File: src/rtl/muldiv_pkg.sv
// Shared definitions for the HI/LO multiply controller: multiplier state codes,
// controller state type and the operand magnitude helper.
package muldiv_pkg;

    localparam logic [5:0] MULT_IDLE = 6'd0;
    localparam logic [5:0] MULT_INIT = 6'd1;
    localparam logic [5:0] MULT_WORK = 6'd2;

    // Encoded with the multiplier's own codes so the state drives mult_state directly.
    typedef enum logic [5:0] {
        ST_IDLE = MULT_IDLE,
        ST_INIT = MULT_INIT,
        ST_WORK = MULT_WORK
    } state_e;

    function automatic logic [31:0] magnitude(input logic [31:0] v, input logic is_signed);
        return (is_signed && v[31]) ? (~v + 32'd1) : v;
    endfunction

endpackage

File: src/rtl/muldiv_sign_fix.sv
// Combinational sign handling around the unsigned multiplier: operand magnitudes
// going in, and two's-complement negation of the 64-bit product coming out.
module muldiv_sign_fix
    import muldiv_pkg::*;
(
    input  logic        is_signed,
    input  logic        neg,
    input  logic [31:0] rs_val,
    input  logic [31:0] rt_val,
    input  logic [63:0] product,
    output logic [31:0] lhs,
    output logic [31:0] rhs,
    output logic [63:0] result
);

    // -2^31 has no positive counterpart; its negation wraps to 32'h8000_0000,
    // which is exactly the unsigned magnitude the multiplier needs.
    assign lhs    = magnitude(rs_val, is_signed);
    assign rhs    = magnitude(rt_val, is_signed);
    assign result = neg ? (~product + 64'd1) : product;

endmodule

File: src/rtl/muldiv_ctrl.sv
// HI/LO multiply controller: sequences an external shift-add multiplier through
// IDLE/INIT/WORK, applies the sign fix-up and owns the architectural HI/LO.
module muldiv_ctrl
    import muldiv_pkg::*;
#(
    parameter int WATCHDOG = 48
) (
    input  logic        Clk,
    input  logic        reset,
    input  logic        start,
    input  logic        is_signed,
    input  logic [31:0] rs_val,
    input  logic [31:0] rt_val,
    input  logic        mthi,
    input  logic        mtlo,
    input  logic [31:0] wdata,
    output logic        busy,
    output logic        done,
    output logic        err,
    output logic [31:0] hi,
    output logic [31:0] lo,
    output logic [5:0]  mult_state,
    output logic [31:0] mult_lhs,
    output logic [31:0] mult_rhs,
    input  logic [63:0] mult_result,
    input  logic        mult_end
);

    localparam int CW = $clog2(WATCHDOG + 1);

    state_e        state;
    logic [CW-1:0] wd_cnt;
    logic [31:0]   op_rs;
    logic [31:0]   op_rt;
    logic          op_signed;
    logic          op_neg;
    logic [63:0]   fixed_result;

    // Operands are latched at start, so the multiplier inputs stay stable
    // for the whole INIT/WORK window regardless of what rs_val/rt_val do.
    muldiv_sign_fix u_sign_fix (
        .is_signed (op_signed),
        .neg       (op_neg),
        .rs_val    (op_rs),
        .rt_val    (op_rt),
        .product   (mult_result),
        .lhs       (mult_lhs),
        .rhs       (mult_rhs),
        .result    (fixed_result)
    );

    // NOTE: all state here uses non-blocking assignments so every register
    // samples pre-edge values; blocking would make ordering inside the block matter.
    always_ff @(posedge Clk or posedge reset) begin
        if (reset) begin
            state     <= ST_IDLE;
            wd_cnt    <= '0;
            op_rs     <= '0;
            op_rt     <= '0;
            op_signed <= 1'b0;
            op_neg    <= 1'b0;
            hi        <= '0;
            lo        <= '0;
            done      <= 1'b0;
            err       <= 1'b0;
        end else begin
            done <= 1'b0;
            case (state)
                ST_IDLE: begin
                    if (start) begin
                        op_rs     <= rs_val;
                        op_rt     <= rt_val;
                        op_signed <= is_signed;
                        op_neg    <= is_signed & (rs_val[31] ^ rt_val[31]);
                        state     <= ST_INIT;
                    end else begin
                        if (mthi) hi <= wdata;
                        if (mtlo) lo <= wdata;
                    end
                end
                // mult_end is still high from the multiplier's idle phase here,
                // so it is deliberately not looked at until WORK.
                ST_INIT: begin
                    wd_cnt <= '0;
                    state  <= ST_WORK;
                end
                ST_WORK: begin
                    if (mult_end) begin
                        {hi, lo} <= fixed_result;
                        done     <= 1'b1;
                        state    <= ST_IDLE;
                    end else if (wd_cnt == CW'(WATCHDOG - 1)) begin
                        err   <= 1'b1;
                        state <= ST_IDLE;
                    end else begin
                        wd_cnt <= wd_cnt + CW'(1);
                    end
                end
                default: state <= ST_IDLE;
            endcase
        end
    end

    assign busy       = (state != ST_IDLE);
    assign mult_state = state;

endmodule

File: config.mk
export PLATFORM = asap7
export DESIGN_NAME = muldiv_ctrl
export DESIGN_NICKNAME = d
export VERILOG_FILES = /design/src/rtl/muldiv_pkg.sv /design/src/rtl/muldiv_sign_fix.sv /design/src/rtl/muldiv_ctrl.sv
export SDC_FILE = /design/constraint.sdc
export NUM_CORES = 1
export LEC_CHECK = 0
export ABC_AREA = 1
export BUFFER_PORTS_ARGS = -buffer_cell BUFx4_ASAP7_75t_R
export CAP_MARGIN = 10
export CORE_MARGIN = 1
export CORE_UTILIZATION = 51
export CORNER = TC
export DETAILED_ROUTE_END_ITERATION = 10
export PLACE_DENSITY = 0.78
export SLEW_MARGIN = 20
export SYNTH_ARGS = -nofsm -noshare
export SYNTH_HDL_FRONTEND = slang
export SYNTH_SLANG_ARGS = --single-unit
File: constraint.sdc
# times in ps, capacitances in fF
create_clock -name Clk -period 380 [get_ports Clk]
set_clock_uncertainty 10 [all_clocks]
set_input_delay 38 -clock Clk [delete_from_list [all_inputs] [get_ports Clk]]
set_output_delay 38 -clock Clk [all_outputs]
set_load 5 [all_outputs]
==> results.ini, run 1 <==
[route]
drcViolationCount=0
first_pass_iters=4
post_drt_wl_per_cell_um=2.22
vias_per_cell=6.84
ant_nets=0
drtIter0Drc=238
vias=16200
routed_wl_um=5250

[cells_and_area]
final_cells=2364
diodes=0
final_nets=2384
utilization=0.753
syn_to_final_growth_pct=45.4
n_fill_cell=1526
drive_gt1_frac=0.441

[worst_setup_path]
cp_top_family=simple AND/OR/NAND/NOR gates
cp_num_cells=9
rr_endpoint=hi[0]
startpoint_type=flip-flop
path_class=reg2out
crit_fanout=5
slowest_delay_ps=61
cp-endpoint=mult_lhs[30]
r2r_setup_slack_ps=37
path_cells=AND2x2, AND3x4, NAND2x2, NOR2x2, BUFx3, NAND3x1, XOR2x2, OAI21x1, BUFx6f
slowest_stage=DFFASRHQNx1
reg2reg_depth=9
r2r_start=mult_state[0]
endpoint_kind=output port
crit_start=op_rs[0]
critPathRequiredTime_ps=332
path_buf_inv=2
crit_arrival_ps=362

[floorplan]
pin_count=304
dieArea_um2=411
rows=67
fp.dieH_um=20.3
dieWidth_um=20.3
start_util=0.518
core_area_um2=329

[placed_design]
gp_congestion=0.593
io_buffers=299
dp_worst_setup_slack_ps=23.6
dp_hpwl_um=3570
post-place-cells=1956

[timing]
hold_viol_final=0
setup_viol=40
min_period_over_period=1.08
timing.fmax_ghz=2.44
holdWs_ps=2.39
rsz0062_at_grt=yes
min_period_ps=410
relSlewSlack=0.463
worstMarginPinSlew_ps=172
drv_slew=0
setup_slack_ps=-30.4

[synth]
netlist_top_cells_area=DFFASRHQNx1 31%, NOR2x1 12%, NAND2x1 8.8%
synth.avg_cell_area_um2=0.120
synthSimpleGateAreaFrac=0.308
ys_types=31
synth_comb_area_leader=simple AND/OR/NAND/NOR gates
seq_area_frac_synth=0.312
syn_inst=1417
synth-xor-area-share=0.0621
synthesis.area_um2=170
netlist.area_leader.share=0.312
synthAdderAreaFrac=0
synth_top_area_cell=DFFASRHQNx1
synth-seq-cells=140
synth_compound_area_frac=0.244
yosys_warnings=1

[cts]
cts_buffers=17
tritoncts=done
root_buffer=BUFx4
clk_transition_reported_paths_ps=16
clockBufferDepth=2
insertion_delay_ps=86
htree_levels=4
cts_sinks=140

[status]
status=finished, violations left
violations=setup timing

[pwr]
irDropWorstVdd_uv=6520
power.density_mw_per_mm2=20300
p_leak_nw=197

[global_route]
grt_max_degree=86
grt_use_total=0.150
grt_pass1_wl_um=7850
grt_overflow=0
grt_pass1_vias=14900

[min_path]
hold_path.class=in2reg

[flow_run]
drv_cap=0

-- worst min path at each step --
stage / startpoint / endpoint / cells after the start
finish: mult_result[39] / hi[7] / 5
global route: mult_result[39] / hi[7] / 5
CTS: wdata[7] / hi[7] / 4
detailed placement: err / err / 1
global placement: err / err / 1
floorplan: mult_end / done / 1
-- layout by cell type, fill, tap and decap left out, types with 5 or more instances in the layout --
master / n
INVx2: 8
OA21x2: 73
AO21x1: 119
NOR2x2: 5
BUFx6f: 72
BUFx10: 22
AND4x1: 5
INVx1: 171
XOR2x2: 56
NOR2x1: 235
NAND2x1: 165
BUFx4: 245
TIEHIx1: 140
NAND2x2: 14
BUFx2: 289
BUFx3: 87
AND2x2: 56
AOI22x1: 24
OR2x2: 17
OR3x1: 20
NAND3x1: 12
AOI21x1: 103
DFFASRHQNx1: 140
AND3x1: 36
XNOR2x2: 10
OAI21x1: 65
OR4x1: 5
-- per-stage QoR --
| step | TNS [ps] | area, um2 | total power (W) |
|---|---|---|---|
| floorplan | 0 | 177 | 0.00319 |
| global placement | 0 | 209 | 0.00395 |
| detailed placement | 0 | 209 | 0.00397 |
| CTS | -378 | 244 | 0.00489 |
| global route | -1024 | 248 | 0.00517 |
| finish | -553 | 248 | 0.00504 |
-- where the power goes --
group / internal, W / switching, W / leakage, nW
registers: 0.000744 / 0.000168 / 24.8
logic: 0.00179 / 0.00189 / 164
clock network: 0.000250 / 0.000194 / 7.61
total: 0.00278 / 0.00225 / 197
-- flip-flops by register name, indices dropped and copies added, names as in the netlist --
register    flops
wd_cnt          6
mult_state      2
op_signed       1
op_rt          32
done            1
lo             32
op_neg          1
op_rs          32
hi             32
err             1
-- synth_stat cells --
cell and n:
AND2x2 60, DFFASRHQNx1 140, BUFx2 44, AO21x1 120, AOI21x1 103, AOI211x1 1, AND3x2 2, BUFx3 14
XOR2x2 56, OR2x2 17, TIEHIx1 1, OA21x2 73, XNOR2x2 10, NAND2x1 171, INVx1 177, NAND2x2 8
AOI22x1 24, AND3x1 38, AND4x1 5, NOR2x1 238, OR3x1 20, TIELOx1 1, INVx2 5, OA22x2 1
NOR2x2 2, OAI21x1 65, BUFx6f 1, NOR3x1 1, AO22x1 1, OR4x1 5, NAND3x1 13
-- cell type report --
type                    count  area, um2  share of cell area
inverters                 182       8.18              0.0330
well taps                 134       3.91              0.0158
multi-input cells        1034        106               0.427
tie cells                 144       6.30              0.0254
clock buffers              23       4.40              0.0178
repair buffers            698       65.1               0.263
clock inverters             9       1.11             0.00447
flip-flops and latches    140       53.1               0.214
-- worst min-delay path, delay by kind of cell --
kind	cells	cell delay (ps)
buf+inv	3	51
compound gates	2	23
-- metal layers --
layer / share of wire / wire, um / global-route usage
M2: 0.30 / 1590 / 0.316
M3: 0.52 / 2720 / 0.326
M4: 0.14 / 743 / 0.0482
M5: 0.038 / 199 / 0.0362
M6: 0.00057 / 3 / 0
M7: 0 / 0 / 0
-- logic make-up after synthesis --
| group | Yosys count |
|---|---|
| other | 2 |
| AND/OR/NAND/NOR | 580 |
| buffers and inverters | 241 |
| flip-flops | 140 |
| XOR/XNOR | 66 |
| AO/OA/AOI/OAI | 388 |
-- repair_timing --
action | 4_1_cts | 5_1_grt
resized for setup | 106 | 35
pin swaps | 49 | 42
endpoints found under the setup margin | 54 | 54
hold endpoints to repair | 180 | 11
hold buffers | 278 | 10
setup buffers | 70 | 18
(Power assumes the default switching activity.)
==> run 2: changes to the inputs <==
- CAP_MARGIN: 10 -> default
- CORE_UTILIZATION: 51 -> 42
- PLACE_DENSITY: 0.78 -> 0.66
==> results.ini, run 2 (same netlist as run 1, synthesis figures left out) <==
[route]
wl_m4_um=614
drcViolationCount=0
drtIter0Drc=239
vias_per_cell=6.47
vias=16200
route.m3.wl_um=2650
routed_wl_um=5230
first_pass_iters=4
ant_nets=0
post_drt_wl_per_cell_um=2.09
wl_m2_um=1780

[placed_design]
dp_hpwl_um=3810
placed_area_um2=210
gp_congestion=0.592
dp_worst_setup_slack_ps=20.5
io_buffers=299

[pwr]
p_leak_nw=206
combPwrFrac=0.740
power.density_mw_per_mm2=20000
p_clk_frac=0.082
p_switching_w=0.00227
irDropWorstVdd_uv=10900
power_frac_seq=0.178
p_int_w=0.00287
swShare=0.442

[worst_setup_path]
crit_fanout=6
endpoint_kind=output port
critPathRequiredTime_ps=332
r2r_start=mult_state[0]
crit_arrival_ps=361
startpoint_type=flip-flop
path_class=reg2out
crit_start=op_rt[4]
r2r_setup_slack_ps=21

[cts]
root_buffer=BUFx4
insertion_delay_ps=92
htree_levels=4
clockBufferDepth=2
tritoncts=done
cts_buffers=17
clk_transition_reported_paths_ps=16
cts_sinks=140

[cells_and_area]
final_nets=2510
multi_input_area_um2=106
fin_area_um2=258
n_fill_cell=2129
regArea_um2=53.1
final_cell_mix=416 x BUFx2, 239 x BUFx4, 234 x NOR2x1
diodes=0
utilization=0.642
syn_to_final_growth_pct=51.2
drive_gt1_frac=0.472
final_common_cell=BUFx2

[min_path]
hold_path.class=in2reg
min_from=wdata[7]

[floorplan]
dieArea_um2=490
rows=74
pin_count=304
fp.dieH_um=22.1
start_util=0.424
core_area_um2=401
dieWidth_um=22.1

[global_route]
grt_overflow=0
grt_use_total=0.129
grt_pass1_vias=15300
grt_pass1_wl_um=7880
grt_max_degree=54

[timing]
setup_viol=50
drv_slew=0
timing.fmax_ghz=2.45
holdWs_ps=8.09
rsz0062_at_grt=yes
relSlewSlack=0.521
min_period_ps=409
min_period_over_period=1.08
worstMarginPinSlew_ps=153
setup_slack_ps=-29.0
hold_viol_final=0

[flow_run]
drv_cap=0

[status]
violations=setup timing
status=finished, violations left

[run 2: worst max-delay path, cell delays in order (launching register included)]
cell and delay [ps]:
DFFASRHQNx1 75, NAND2x1 14, OR4x1 49, OAI21x1 40
NAND3x1 24, NOR2x1 17, XOR2x2 30, BUFx6f 20
[run 2: final cells by class]
class                   count  share of cell area
repair buffers            824               0.290
clock inverters            11             0.00487
multi-input cells        1034               0.411
flip-flops and latches    140               0.206
inverters                 182              0.0317
tie cells                 144              0.0245
clock buffers              21              0.0150
well taps                 148              0.0168
[run 2: power groups by stage]
stage | logic, W | clock network [W] | registers (W)
finish | 0.00381 | 0.000420 | 0.000914
global route | 0.00394 | 0.000440 | 0.000928
CTS | 0.00371 | 0.000425 | 0.000915
detailed placement | 0.00305 | 0 | 0.000947
global placement | 0.00303 | 0 | 0.000947
floorplan | 0.00227 | 0 | 0.000921
[run 2: metrics by stage]
| step | setup TNS, ps | power (W) | cells |
|---|---|---|---|
| after floorplan | 0 | 0.00319 | 1559 |
| after global placement | 0 | 0.00398 | 1974 |
| after detailed placement | 0 | 0.00399 | 1974 |
| after CTS | -927 | 0.00505 | 2478 |
| final | -719 | 0.00514 | 2504 |
| after global routing | -1601 | 0.00531 | 2504 |
[run 2: what timing repair did]
| action | CTS | global route |
|---|---|---|
| pin swaps | 56 | 37 |
| setup endpoints to repair | 57 | 60 |
| endpoints found under the hold margin | 183 | 5 |
| gates resized for setup | 131 | 28 |
| gates cloned | 1 | 1 |
| hold buffers | 406 | 7 |
| setup buffers | 65 | 18 |
[run 2: per-layer routing]
metal,part of all wire,track usage,vias to the layer above
M6,0,0,0
M7,0,0,-
M5,0.035,0.0307,0
M2,0.34,0.275,8691
M1,-,-,6234
M3,0.51,0.273,1087
M4,0.12,0.0467,177
[run 2: final timing paths]
kind | to | cells after the start
setup / recovery | mult_rhs[28] | 7
hold / removal | lo[7] | 5
setup reg to reg | hi[12] | 8
hold reg to reg | err | 1
max in group asynchronous | op_rt[26] | 6
min in group asynchronous | done | 5
==> run 3: changes to the inputs <==
- CTS_BUF_LIST: default -> BUFx4_ASAP7_75t_R
- PLACE_DENSITY: 0.66 -> default
- PLACE_DENSITY_LB_ADDON: default -> 0.12
==> results.ini, run 3 (same netlist as run 1, synthesis figures left out) <==
[status]
status=finished, violations left
violations=setup timing

[pwr]
total_power_w=0.00485
swShare=0.454
combPwrFrac=0.759
p_switching_w=0.00220
p_leak_nw=196
p_int_w=0.00265
p_clk_frac=0.055
power.density_mw_per_mm2=19400
irDropWorstVdd_uv=8380
power_frac_seq=0.187

[timing]
setup_viol=34
drv_slew=0
min_period_over_period=1.06
setup_slack_ps=-22.8
timing.fmax_ghz=2.48
hold_viol_final=0
worstMarginPinSlew_ps=184
relSlewSlack=0.426
rsz0062_at_grt=yes
min_period_ps=403

[cells_and_area]
fin_area_um2=250
multi_input_area_um2=106
syn_to_final_growth_pct=46.9
final_common_cell=BUFx2
diodes=0
regArea_um2=53.1
final_nets=2454
n_fill_cell=2257
final_cell_mix=355 x BUFx2, 260 x BUFx4, 234 x NOR2x1
utilization=0.623
drive_gt1_frac=0.456

[global_route]
grt_pass1_vias=14500
grt_use_total=0.125
grt_max_degree=57
grt_pass1_wl_um=7670
grt_overflow=0

[cts]
htree_levels=4
tritoncts=done
cts_buffers=17
clockBufferDepth=2
cts_sinks=140
clk_transition_reported_paths_ps=22
root_buffer=BUFx4
insertion_delay_ps=82

[route]
routed_wl_um=5160
post_drt_wl_per_cell_um=2.11
wl_m2_um=1770
vias=15900
drtIter0Drc=227
route.m3.wl_um=2670
wl_m4_um=540
first_pass_iters=4
drcViolationCount=0
ant_nets=0
vias_per_cell=6.50

[flow_run]
drv_cap=0

[worst_setup_path]
cp-endpoint=mult_lhs[16]
r2r_start=mult_state[0]
crit_fanout=5
slowest_stage=DFFASRHQNx1
path_class=reg2out
slowest_delay_ps=63
r2r_setup_slack_ps=28
crit_arrival_ps=355
rr_endpoint=hi[0]
crit_start=op_rs[1]
path_cells=AND2x2, AND3x4, NAND2x2, OAI21x1, BUFx3, OA21x2, XOR2x2, BUFx6f
startpoint_type=flip-flop
endpoint_kind=output port
reg2reg_depth=9
critPathRequiredTime_ps=332

[floorplan]
core_area_um2=401
pin_count=304
dieArea_um2=490
start_util=0.424
dieWidth_um=22.1
rows=74
fp.dieH_um=22.1

[placed_design]
placed_area_um2=210
dp_worst_setup_slack_ps=22.1
dp_hpwl_um=3890
gp_congestion=0.574
io_buffers=299

[min_path]
hold_path.class=in2reg

run 3: cell count changes in the layout (fill, tap and decap cells not counted), sizes merged:
cell     change
BUF         -57
CKINVDC      -1
INV          +1
run 3: power by group through the flow:
stage / Clock, W / Combinational [W] / Sequential (W)
after floorplan: 0 / 0.00227 / 0.000921
after global placement: 0 / 0.00304 / 0.000946
after detailed placement: 0 / 0.00305 / 0.000948
after CTS: 0.000270 / 0.00355 / 0.000907
after global routing: 0.000285 / 0.00381 / 0.000921
final: 0.000265 / 0.00368 / 0.000906
run 3: what timing repair did:
action | in CTS | in global routing
setup endpoints to repair | 57 | 58
pin swaps | 52 | 51
hold endpoints to repair | 186 | 59
setup buffers | 60 | 25
resized for setup | 100 | 46
hold buffers | 295 | 60
run 3: worst max-delay path, delay by kind of cell (launching register included):
family                    cells  cell delay, ps
buffers and inverters         2              49
and+or+nand+nor               3              75
DFF                           1              63
AOI/OAI and AO/OA             2              56
xor gates and xnor gates      1              28
run 3: area by class of cell:
cell class,instances,area share
inverter,182,0.0326
timing repair buffer,768,0.280
tie,144,0.0252
clock buffer,20,0.00816
tap,148,0.0172
clock inverter,11,0.00280
multi-input combinational,1034,0.422
sequential,140,0.212
run 3: per-layer routing:
metal  GRT usage  vias to the layer above
M1             -                     6121
M2         0.270                     8598
M3         0.266                     1004
M4        0.0425                      186
M5        0.0319                        2
M6             0                        0
M7             0                        -
run 3: how the worst min path moves through the flow:
stage                    start        end  slack (ps)  depth (start not counted)
2_1_floorplan         mult_end       done          31                          1
3_3_place_gp               err        err          48                          1
3_5_place_dp            lo[27]     lo[27]          49                          1
4_1_cts             rs_val[20]  op_rs[20]       0.009                          4
5_1_grt             rt_val[31]  op_rt[31]       -0.03                          4
6_report       mult_result[36]      hi[4]           5                          5
run 3: metrics by stage:
step	hold WS [ps]	cells	TNS, ps
2_1_floorplan	31.0	1559	0
3_3_place_gp	47.5	1978	0
3_5_place_dp	48.7	1978	0
4_1_cts	0.00942	2364	-460
5_1_grt	-0.0275	2447	-1066
6_report	5.46	2447	-350
